==> config.mk <==
export PLATFORM = asap7
export DESIGN_NAME = clock_divider_bank
export DESIGN_NICKNAME = d
export VERILOG_FILES = /design/src/rtl/clock_divider_bank.sv
export SDC_FILE = /design/constraint.sdc
export NUM_CORES = 1
export LEC_CHECK = 0
export BUFFER_PORTS_ARGS = -buffer_cell BUFx2_ASAP7_75t_R
export CAP_MARGIN = 10
export CORE_UTILIZATION = 50
export CORNER = BC
export DETAILED_ROUTE_END_ITERATION = 16
export MAX_ROUTING_LAYER = M5
export PLACE_DENSITY = 0.69
export SKIP_CTS_REPAIR_TIMING = 1
export SLEW_MARGIN = 5
export SYNTH_ARGS = -nofsm -noshare
export SYNTH_HDL_FRONTEND = slang
export SYNTH_SLANG_ARGS = --single-unit
==> constraint.sdc <==
# times in ps, capacitances in fF
create_clock -name clk_in -period 640 [get_ports clk_in]
set_input_delay 96 -clock clk_in [delete_from_list [all_inputs] [get_ports clk_in]]
set_output_delay 96 -clock clk_in [all_outputs]
set_load 0.5 [all_outputs]
==> src/rtl/clock_divider_bank.sv <==
// clock_divider_bank: N_CH programmable clock dividers sharing clk_in, divisor changes applied only at period boundaries.
// Latency: an idle channel starts one edge after its config accept; a running channel switches at its next period boundary.
// Backpressure: cfg_ready drops while the addressed channel holds an unapplied divisor; out-of-range channels accept and drop.
// Optional feature macro CLKDIV_SYNC_EN adds sync_restart, which phase-aligns every channel on one edge.
module clock_divider_bank #(
  parameter  int N_CH  = 4,
  parameter  int WIDTH = 8,
  localparam int CH_W  = $clog2(N_CH)
) (
  input  logic             clk_in,
  input  logic             rst,
`ifdef CLKDIV_SYNC_EN
  input  logic             sync_restart,
`endif
  input  logic             cfg_valid,
  output logic             cfg_ready,
  input  logic [CH_W-1:0]  cfg_ch,
  input  logic [WIDTH-1:0] cfg_div,
  output logic [N_CH-1:0]  clk_out,
  output logic [N_CH-1:0]  tick,
  output logic [N_CH-1:0]  busy
);

  // Number of encodable channel selects; entries past N_CH read as never busy.
  localparam int N_SEL = 1 << CH_W;

  logic [N_CH-1:0][WIDTH-1:0] cnt;
  logic [N_CH-1:0][WIDTH-1:0] div_act;
  logic [N_CH-1:0][WIDTH-1:0] pend;

  logic [N_CH-1:0][WIDTH-1:0] per_len;
  logic [N_CH-1:0][WIDTH-1:0] hi_len;
  logic [N_CH-1:0]            at_end;
  logic [N_CH-1:0]            wr_en;
  logic [N_CH-1:0]            next_on;
  logic [N_SEL-1:0]           busy_ext;
  logic                       restart_all;

`ifdef CLKDIV_SYNC_EN
  assign restart_all = sync_restart;
`else
  assign restart_all = 1'b0;
`endif

  // Widen busy to the full select range so out-of-range selects see a free slot.
  always_comb begin
    busy_ext           = '0;
    busy_ext[N_CH-1:0] = busy;
  end

  assign cfg_ready = !busy_ext[cfg_ch];

  // Per-channel period, high time, boundary detect and write decode.
  always_comb begin
    per_len = '0;
    hi_len  = '0;
    at_end  = '0;
    wr_en   = '0;
    next_on = '0;
    for (int i = 0; i < N_CH; i++) begin
      // D=1 cannot make a one-cycle clock, so it runs as period 2.
      per_len[i] = (div_act[i] == WIDTH'(1)) ? WIDTH'(2) : div_act[i];
      // High time is ceil(P/2): odd periods spend the extra cycle high.
      hi_len[i]  = (per_len[i] >> 1) + {{(WIDTH-1){1'b0}}, per_len[i][0]};
      // A disabled channel is permanently at a boundary.
      at_end[i]  = (div_act[i] == '0) || (cnt[i] == per_len[i] - WIDTH'(1));
      wr_en[i]   = cfg_valid && cfg_ready && (cfg_ch == CH_W'(i));
      // Whether the channel runs after a restart/apply, given what gets loaded.
      next_on[i] = busy[i] ? (pend[i] != '0) : (div_act[i] != '0);
    end
  end

  // Counter, divisor apply and registered clock/tick generation for every channel.
  always_ff @(posedge clk_in) begin
    if (rst) begin
      cnt     <= '0;
      div_act <= '0;
      pend    <= '0;
      busy    <= '0;
      clk_out <= '0;
      tick    <= '0;
    end else begin
      for (int i = 0; i < N_CH; i++) begin
        if (restart_all || (busy[i] && at_end[i])) begin
          // New period: take the pending divisor if one is waiting.
          if (busy[i]) begin
            div_act[i] <= pend[i];
            busy[i]    <= 1'b0;
          end
          cnt[i]     <= '0;
          clk_out[i] <= next_on[i];
          tick[i]    <= next_on[i];
        end else if (div_act[i] == '0) begin
          cnt[i]     <= '0;
          clk_out[i] <= 1'b0;
          tick[i]    <= 1'b0;
        end else if (at_end[i]) begin
          cnt[i]     <= '0;
          clk_out[i] <= 1'b1;
          tick[i]    <= 1'b1;
        end else begin
          cnt[i]     <= cnt[i] + WIDTH'(1);
          clk_out[i] <= (cnt[i] + WIDTH'(1)) < hi_len[i];
          tick[i]    <= 1'b0;
        end
        // An accept only happens on a non-busy channel, so it never races the apply above.
        if (wr_en[i]) begin
          pend[i] <= cfg_div;
          busy[i] <= 1'b1;
        end
      end
    end
  end

endmodule
After elaboration in Yosys (flattened, before gate mapping)
Index checks and enable logic that the tools add are counted.

Register bits after elaboration: 108. Output and inout port bits: 13. Logic and storage cells: 127.

Add/sub/neg operators: 12. Magnitude comparators: 5. Equal/unequal tests: 11. Muxes and demuxes: 42. Reductions and logical operators: 39.

Operators with widths (number): $reduce_bool 8->1 (8); $mux 1 (37); $add 7x1->8 (4); $add 8x1->8 const B (4); $eq 8x1->1 const B (4); $eq 8x8->1 (4); $logic_not 8->1 (4); $lt 8x8->1 (4); $mux 8 (4); $sub 8x1->8 const B (4); $reduce_or 4->1 (4); $logic_and 1x1->1 (9); $reduce_and 2->1 (4); $reduce_bool 2->1 (4); $eq 2x2->1 const B (2); $logic_or 1x1->1 (4); $lt 2x3->1 const B (1); $bmux 1 s2 (1); $eq 2x1->1 const B (1); $logic_not 2->1 (1); $logic_not 1->1 (1).

Depth between registers and ports, before layout
Gate-level depths: netlist of the first run.

Depth after elaboration: 8. Mapped depth: 11. Depth with buffers taken out: 8.

Worst setup path before layout of the first run
Ideal clock, no wire load.

Path kind: register to register. From: register div_act[20] (netlist name). To: register div_act[21] (netlist name). Arrival time: 268.0 ps. Path slack: 361.9 ps. Stages on the path, launching flop included: 11. Path buffers: 2. Clock period less this slack: 278.1 ps. Path through: DFFHQNx1 -> BUFx4f -> AND4x1 -> AO21x1 -> XNOR2x2 -> OR3x1 -> OR5x1 -> AOI21x1 -> BUFx3 -> NAND2x1 -> OA211x2.

Longest elaborated chain between the ends: 7.

Ends and longest elaborated chain: start, declared (RTL line 28) `logic [N_CH-1:0][WIDTH-1:0] div_act;`; start signal, assigned by index (RTL line 87) `div_act[i] <= pend[i];`; $eq 8x1->1 (RTL line 62) `per_len[i] = (div_act[i] == WIDTH'(1)) ? WIDTH'(2) : div_act[i];`; $mux 8 (RTL line 62); $sub 8x1->8 (RTL line 66) `at_end[i] = (div_act[i] == '0) || (cnt[i] == per_len[i] - WIDTH'(1));`; $eq 8x8->1 (RTL line 66); $logic_or 1x1->1 (*) (RTL line 66); $logic_and 1x1->1 (*) (RTL line 84) `if (restart_all || (busy[i] && at_end[i])) begin`; $reduce_and 2->1 (no source line) (*).

Every way passes the cells marked *; elsewhere a longest branch is shown, timed or not. A chain may end at the register's enable or synchronous reset.

Final worst setup path of the first run
From: register div_act[0] (netlist name). To: register clk_out[0].

Longest elaborated chain between the ends: 8.

Ends and longest elaborated chain: branches (longest 7 deep; another with $add 7x1->8); $mux 1 (*) (RTL line 84); end signal, assigned by index (RTL line 91) `clk_out[i] <= next_on[i];`; end signal, assigned by index (RTL line 103) `clk_out[i] <= (cnt[i] + WIDTH'(1)) < hi_len[i];`; end, declared (RTL line 19) `output logic [N_CH-1:0] clk_out,`.

Every way passes the cells marked *.

==> reports/qor.yml, run 1 <==
status:
  status: "finished, final reports clean"
clock_tree:
  cts_tree: "done"
  htreeDepth: 3
  clock_sinks: 108
  clock_latency_ps: 52
  cts_root_buf: "BUFx4"
  cts_buffers: 9
  clkTransAtPathRegs_ps: 24
  clock_path_buffers: 2
timing:
  relSlewSlack_pct: 42.8
  fin_worst_skew_ps: 4.42
  final_max_slew_viol_count: 0
  finalSetupTns_ps: 0
  hold_viol_final: 0
  rsz0062_at_grt: "false"
  clock.fmax_mhz: 3000
  setup_violations: 0
  period_share_pct: 52.0
  min_period_ps: 333
  setup_slack_ps: 307
  worst_slew_pin_slew_ps: 183
finish:
  fin_util_pct: 52.4
  final_area_um2: 101
  syn_to_final_growth_pct: 2.19
  most-common-layout-cells: "108 x DFFHQNx1, 80 x NAND2x1, 76 x INVx1"
  final_common_cell: "DFFHQNx1"
  design.final.nets: 773
  multi_input_area_um2: 59.1
  antenna_cells: 0
  register_area_um2: 31.5
  fillers: 960
  drive_gt1_share_pct: 38.1
  fin_cells: 865
yosys:
  syn-num-nets: 798
  ys_ff_latch: 108
  syn_area_um2: 98.7
  ys_warn_count: 1
  synth_cell_type_count: 37
  async_reset_ff_share_pct: 0
  synthFlopType: "DFFHQNx1"
  synth.largest_area_cell: "DFFHQNx1"
  yosysTopAreaCellShare_pct: 31.9
  synth.avg_cell_area_um2: 0.126
  seq_area_frac_synth_pct: 31.9
  synth_cells: 785
  synthTopCellsByArea: "DFFHQNx1 32%, OA211x2 8.9%, NAND2x1 7.1%"
critical_path:
  rr_endpoint: "clk_out[0]$_SDFF_PP0_"
  crit_required_ps: 683
  worstRegToRegCells: 8
  start_kind: "flip-flop"
  rrSetupSlack_ps: 307
  crit_type: "flip-flop to flip-flop"
  worstPathMaxFanout: 20
  r2r_start: "div_act[0]$_SDFFE_PP0P_"
  arrival_ps: 376
  endpoint_kind: "flip-flop"
global_route:
  grtUsageTotal_pct: 10.2
  grt_pass1_wl_um: 2740
  grt_max_degree: 46
  grt_pass1_vias: 5864
  globalRouteOverflowTotal: 0
die:
  die_width_um: 16.0
  row_count: 51
  ios: 26
  fp.dieArea_um2: 258
  die_h_um: 16.0
  core_region_area_um2: 193
  initial_utilization_pct: 51.2
routing:
  drc: 0
  final_antenna_net_count: 0
  wl_per_cell_um: 1.90
  drt_iter0_drc: 240
  routed-via-count: 6346
  totalWireLength_um: 1650
  vias_per_cell: 7.34
  drt_pass1_iterations: 3
min_path:
  worstHoldStart: "busy[0]$_SDFFE_PP0P_"
  whs_endpoint: "busy[0]$_SDFFE_PP0P_"
  holdCritPathClass: "flip-flop to flip-flop"
  hold_path_depth: 1
power_and_ir_drop:
  p_leak_nw: 69.1
  power.density_mw_per_mm2: 6130
  peakVddDrop_v: 0.00228
place:
  dp_cells: 851
  routabilityCongestion: 0.597
  numPortBuffers: 25
  place_ws_ps: 303
  placed_area_um2: 98.8
  dp_hpwl_um: 1210
run:
  max-cap-violations: 0
## layout make-up
type / instances / share of cell area, %
clock buffer: 11 / 1.78
sequential: 108 / 31.2
tap: 102 / 2.95
inverter: 76 / 3.30
multi-input combinational: 539 / 58.6
timing repair buffer: 26 / 1.89
clock inverter: 3 / 0.289
## per-layer routing
layer  vias to the layer above  routed length [um]  GRT usage, %
M7                           -                   0             -
M6                           0                   0             -
M5                           0                  25          1.32
M4                          27                  81          2.09
M3                         206                 843          16.0
M2                        3467                 696          18.4
M1                        2646                   -             -
## sequential cells by signal (all words and copies together), names as in the netlist
name	count
clk_out	4
cnt	32
busy	4
pend	32
div_act	32
tick	4
## synth_stat cells (2+ instances only)
cell and n:
AND2x2 50, AND3x1 28, AND4x1 18, AND5x1 3
AO21x1 32, AO221x1 5, AO22x1 5, AO32x1 6
AOI211x1 2, AOI21x1 15, BUFx2 54, BUFx3 4
BUFx4f 2, BUFx6f 2, DFFHQNx1 108, INVx1 76
MAJx2 8, NAND2x1 80, NAND3x1 3, NOR2x1 17
OA211x2 75, OA21x2 27, OA22x2 4, OAI21x1 22
OAI22x1 4, OR2x2 9, OR3x1 31, OR4x1 13
OR5x1 4, XNOR2x2 40, XOR2x2 32
## worst max path at each step
stage / startpoint / to / cells after the start
6_report: div_act[0]$_SDFFE_PP0P_ / clk_out[0]$_SDFF_PP0_ / 8
5_1_grt: div_act[0]$_SDFFE_PP0P_ / clk_out[0]$_SDFF_PP0_ / 8
4_1_cts: div_act[0]$_SDFFE_PP0P_ / clk_out[0]$_SDFF_PP0_ / 8
3_5_place_dp: rst / cnt[16]$_SDFF_PP0_ / 5
3_3_place_gp: rst / cnt[16]$_SDFF_PP0_ / 5
2_1_floorplan: div_act[20]$_SDFFE_PP0P_ / div_act[21]$_SDFFE_PP0P_ / 10
## worst max-delay path: stages, from the launching register on
cell and delay [ps]:
DFFHQNx1 70, AND4x2 45, AOI211x1 15, AO21x1 18, OR4x1 26, OR5x2 46, AO21x1 59, AOI21x1 20
AO221x1 23
## per-stage QoR
step	total power, mW	hold WS, ps
2_1_floorplan	0.448	37.0
3_3_place_gp	0.459	38.7
3_5_place_dp	0.461	38.7
4_1_cts	0.621	40.0
5_1_grt	0.635	41.3
6_report	0.618	40.4
## cells by family after synthesis
kind of cell | synth area share [%]
xor+xnor | 11.7
compound gates | 23.0
simple gates | 24.0
buf+inv | 8.24
flops | 31.9
fa+ha+maj | 1.06
## report_power, final
| group | internal, mW | switching [mW] |
|---|---|---|
| Sequential | 0.275 | 0.0242 |
| Combinational | 0.0857 | 0.0657 |
| Clock | 0.0790 | 0.0885 |
| Total | 0.440 | 0.179 |
(Power assumes the default switching activity.)
==> run 2, diff against run 1 <==
- clock period: 640 -> 325 ps (I/O delays scaled with it)
==> reports/qor.yml, run 2 (synthesized netlist as in run 1, its figures left out) <==
status:
  status: "finished, final reports clean"
routing:
  vias_per_cell: 7.37  # +0.51%
  totalWireLength_um: 1670  # +1.7%
  drt_iter0_drc: 199  # -17%
  drt_pass1_iterations: 4  # +1
  drt-m2-wl_um: 689  # -1.0%
  final_antenna_net_count: 0  # unchanged
  drc: 0  # unchanged
  wl_m3_um: 876  # +3.9%
  wl_per_cell_um: 1.89  # -0.71%
  route.m4.wl_um: 83  # +2.5%
  routed-via-count: 6533  # +2.9%
finish:
  most-common-layout-cells: "108 x DFFHQNx1, 80 x NAND2x1, 76 x INVx1"
  largestRegisters: "cnt: 32 flops, div_act: 32 flops, pend: 32 flops"
  antenna_cells: 0  # unchanged
  design.final.nets: 792  # +2.5%
  fin_util_pct: 53.5  # +1.1 points
  final_common_cell: "DFFHQNx1"
  fillers: 965  # +0.52%
  syn_to_final_growth_pct: 4.33
  drive_gt1_share_pct: 39.8  # +1.7 points
timing:
  min_period_ps: 290  # -42.7 ps
  holdWs_ps: 16.6  # -23.8 ps
  worst_slew_pin_slew_ps: 109  # -74.6 ps
  setup_violations: 0  # unchanged
  finalSetupTns_ps: 0  # unchanged
  rsz0062_at_grt: "false"
  setup_slack_ps: 34.6  # -272 ps
  final_max_slew_viol_count: 0  # unchanged
  fin_worst_skew_ps: 4.66  # +0.236 ps
  clock.fmax_mhz: 3440  # +15%
  hold_viol_final: 0  # unchanged
  relSlewSlack_pct: 66.1  # +23 points
  period_share_pct: 89.3  # +37 points
clock_tree:
  clock_sinks: 108  # unchanged
  clock_latency_ps: 52  # about the same
  clock_path_buffers: 2  # unchanged
  cts_tree: "done"
  clkTransAtPathRegs_ps: 25  # +2 ps
  cts_root_buf: "BUFx4"
  cts_buffers: 9  # unchanged
  htreeDepth: 3  # unchanged
die:
  fp.dieArea_um2: 258  # unchanged
  die_width_um: 16.0  # unchanged
  initial_utilization_pct: 51.2  # unchanged
  row_count: 51  # unchanged
  ios: 26  # unchanged
  die_h_um: 16.0  # unchanged
  core_region_area_um2: 193  # unchanged
critical_path:
  worstPathMaxFanout: 18  # -10%
  crit_type: "flip-flop to flip-flop"
  arrival_ps: 335  # -41 ps
  endpoint_kind: "flip-flop"
  start_kind: "flip-flop"
  crit_required_ps: 370  # -313 ps
place:
  numPortBuffers: 25  # unchanged
  place_ws_ps: 32.9  # -270 ps
  routabilityCongestion: 0.598  # +0.22%
  dp_hpwl_um: 1250  # +2.7%
global_route:
  globalRouteOverflowTotal: 0  # unchanged
  grtUsageTotal_pct: 10.2  # +0.055 points
  grt_pass1_vias: 6007  # +2.4%
  grt_max_degree: 58  # +26%
  grt_pass1_wl_um: 2740  # unchanged
power_and_ir_drop:
  power.total_mw: 1.24  # +100%
  p_leak_nw: 72.0  # +4.1%
  power.density_mw_per_mm2: 12100  # +97%
  peakVddDrop_v: 0.00393  # +72%
min_path:
  holdCritPathClass: "input port to flip-flop"
run:
  max-cap-violations: 0  # unchanged
run 2: routing by layer:
| layer | part of all wire, % | global-route usage (%) | up-vias |
|---|---|---|---|
| M7 | 0 | - | - |
| M1 | - | - | 2686 |
| M3 | 52 | 17.0 | 195 |
| M6 | 0 | - | 0 |
| M4 | 5.0 | 2.00 | 26 |
| M2 | 41 | 17.6 | 3626 |
| M5 | 1.5 | 1.19 | 0 |
run 2: where the power goes:
part / internal [mW] / switching (mW) / leakage [nW]
Combinational: 0.175 / 0.146 / 52.3
Sequential: 0.542 / 0.0341 / 17.7
Clock: 0.169 / 0.177 / 1.95
run 2: area by class of cell:
class	instances	area, um2	area share (%)
Tap cell	102	2.97	2.89
Clock inverter	2	0.423	0.411
Timing Repair Buffer	45	3.63	3.53
Inverter	76	3.32	3.23
Sequential cell	108	31.5	30.6
Clock buffer	14	2.06	2.00
Multi-Input combinational cell	539	59.1	57.4
run 2: path summary, 6_finish.rpt:
path	start	end	slack, ps	cells past startpoint
min	rst	tick[0]$_SDFF_PP0_	17	2
min reg2reg	busy[0]$_SDFFE_PP0P_	busy[0]$_SDFFE_PP0P_	40	1
max	div_act[2]$_SDFFE_PP0P_	div_act[1]$_SDFFE_PP0P_	35	9
max reg2reg	div_act[2]$_SDFFE_PP0P_	div_act[1]$_SDFFE_PP0P_	35	9
run 2: worst max-delay path, stage by stage, from the launching register on:
cell      delay [ps]
DFFHQNx1          51
BUFx3             23
XNOR2x2           27
OA211x2           26
OR4x1             22
OR5x2             46
AO21x1            24
BUFx3             26
NAND2x1           13
OA211x2           20
run 2: metrics by stage:
stage | instance area (um2) | cells
final | 103 | 886
after global routing | 103 | 886
after CTS | 103 | 886
after detailed placement | 100 | 870
after global placement | 100 | 870
after floorplan | 98.7 | 785
==> run 3, diff against run 2 <==
- CTS_BUF_LIST: default -> BUFx8_ASAP7_75t_R
==> reports/qor.yml, run 3 (synthesized netlist as in run 1, its figures left out) <==
status:
  status: "finished, final reports clean"
timing:
  fin_worst_skew_ps: 4.48  # -0.181 ps
  min_period_ps: 289  # -1.48 ps
  rsz0062_at_grt: "false"
  worst_slew_pin_slew_ps: 107  # -1.23 ps
  period_share_pct: 88.9  # -0.46 points
  setup_violations: 0  # unchanged
  relSlewSlack_pct: 66.4  # +0.38 points
  final_max_slew_viol_count: 0  # unchanged
  hold_viol_final: 0  # unchanged
  finalSetupTns_ps: 0  # unchanged
  clock.fmax_mhz: 3460  # +0.51%
routing:
  vias_per_cell: 7.41  # +0.43%
  wl_m3_um: 879  # +0.34%
  route.m4.wl_um: 85  # +2.4%
  wl_per_cell_um: 1.90  # +0.48%
  final_antenna_net_count: 0  # unchanged
  drt_pass1_iterations: 4  # unchanged
  drt_iter0_drc: 213  # +7.0%
  routed-via-count: 6561  # +0.43%
  totalWireLength_um: 1680  # +0.48%
  drc: 0  # unchanged
  drt-m2-wl_um: 690  # +0.15%
critical_path:
  rr_endpoint: "div_act[5]$_SDFFE_PP0P_"
  rrSetupSlack_ps: 36  # about the same
  endpoint_kind: "flip-flop"
  crit_required_ps: 360  # -10 ps
  worstPathMaxFanout: 18  # unchanged
  endpoint: "div_act[5]$_SDFFE_PP0P_"
  r2r_start: "div_act[2]$_SDFFE_PP0P_"
  crit_start: "div_act[2]$_SDFFE_PP0P_"
  arrival_ps: 324  # -12 ps
  crit_type: "flip-flop to flip-flop"
  worstRegToRegCells: 9  # unchanged
  start_kind: "flip-flop"
finish:
  largestRegisters: "cnt: 32 flops, div_act: 32 flops, pend: 32 flops"
  most-common-layout-cells: "108 x DFFHQNx1, 80 x NAND2x1, 78 x INVx1"
  drive_gt1_share_pct: 39.5  # -0.26 points
  antenna_cells: 0  # unchanged
  design.final.nets: 792  # unchanged
  syn_to_final_growth_pct: 4.28  # about the same
  final_common_cell: "DFFHQNx1"
  final_area_um2: 103  # about the same
min_path:
  holdCritPathClass: "input port to flip-flop"
  hold_path_depth: 2  # unchanged
global_route:
  globalRouteOverflowTotal: 0  # unchanged
  grt_max_degree: 58  # unchanged
  grt_pass1_vias: 6041  # +0.57%
  grtUsageTotal_pct: 10.3  # +0.087 points
  grt_pass1_wl_um: 2760  # +0.58%
die:
  core_region_area_um2: 193  # unchanged
  initial_utilization_pct: 51.2  # unchanged
  fp.dieArea_um2: 258  # unchanged
  row_count: 51  # unchanged
  die_width_um: 16.0  # unchanged
  die_h_um: 16.0  # unchanged
  ios: 26  # unchanged
place:
  placed_area_um2: 100  # unchanged
  dp_hpwl_um: 1250  # unchanged
  numPortBuffers: 25  # unchanged
  routabilityCongestion: 0.598  # unchanged
power_and_ir_drop:
  power.density_mw_per_mm2: 12000  # -0.85%
  p_leak_nw: 71.9  # -0.12%
  peakVddDrop_v: 0.00381  # -3.1%
clock_tree:
  cts_tree: "done"
  clock_sinks: 108  # unchanged
  cts_buffers: 9  # unchanged
  cts_root_buf: "BUFx8"
  clock_path_buffers: 2  # unchanged
  clkTransAtPathRegs_ps: 18  # -7 ps
  htreeDepth: 3  # unchanged
  clock_latency_ps: 45  # -7 ps
run:
  max-cap-violations: 0  # unchanged
[run 3: final cells by class]
type | instances | area (um2)
sequential | 108 | 31.5
clock inverter | 6 | 0.685
tap | 102 | 2.97
timing repair buffer | 45 | 3.63
fill | 972 | 89.7
inverter | 76 | 3.32
clock buffer | 10 | 1.75
multi-input combinational | 539 | 59.1
[run 3: worst min-delay path by stage]
| stage | start | to | slack, ps |
|---|---|---|---|
| 3_3_place_gp | busy[0]$_SDFFE_PP0P_ | busy[0]$_SDFFE_PP0P_ | 39 |
| 5_1_grt | rst | busy[0]$_SDFFE_PP0P_ | 25 |
| 4_1_cts | rst | tick[0]$_SDFF_PP0_ | 26 |
| 2_1_floorplan | busy[0]$_SDFFE_PP0P_ | busy[0]$_SDFFE_PP0P_ | 37 |
| 3_5_place_dp | busy[0]$_SDFFE_PP0P_ | busy[0]$_SDFFE_PP0P_ | 39 |
| 6_report | rst | tick[0]$_SDFF_PP0_ | 24 |
[run 3: report_power, final]
| part | total [mW] | leakage, nW | switching, mW | internal, mW |
|---|---|---|---|---|
| Clock | 0.332 | 1.86 | 0.182 | 0.150 |
| Sequential | 0.579 | 17.7 | 0.0342 | 0.545 |
| Combinational | 0.320 | 52.3 | 0.146 | 0.175 |
[run 3: worst max-delay path, stage by stage, from the launching register on]
cell	delay, ps
DFFHQNx1	49
BUFx3	23
XNOR2x2	27
OA211x2	26
OR4x1	22
OR5x2	46
AO21x1	24
BUFx3	26
NAND2x1	12
OA211x2	20
[run 3: stage by stage]
step	util [%]	hold slack (ps)	worst slack, ps	std cells	total power [mW]
finish	53.4	24.1	36.1	886	1.23
global route	53.4	24.9	27.7	886	1.26
CTS	53.4	25.5	35.0	886	1.24
detailed placement	52.2	38.6	32.9	870	0.917
global placement	52.2	38.6	37.6	870	0.913
floorplan	-	37.0	46.9	785	0.883
[run 3: routing by layer]
layer / GRT usage, % / vias up / share of wire (%)
M6: - / 0 / 0
M5: 1.38 / 0 / 1.6
M2: 17.8 / 3646 / 41
M3: 17.0 / 200 / 52
M7: - / - / 0
M1: - / 2686 / -
M4: 2.04 / 29 / 5.1
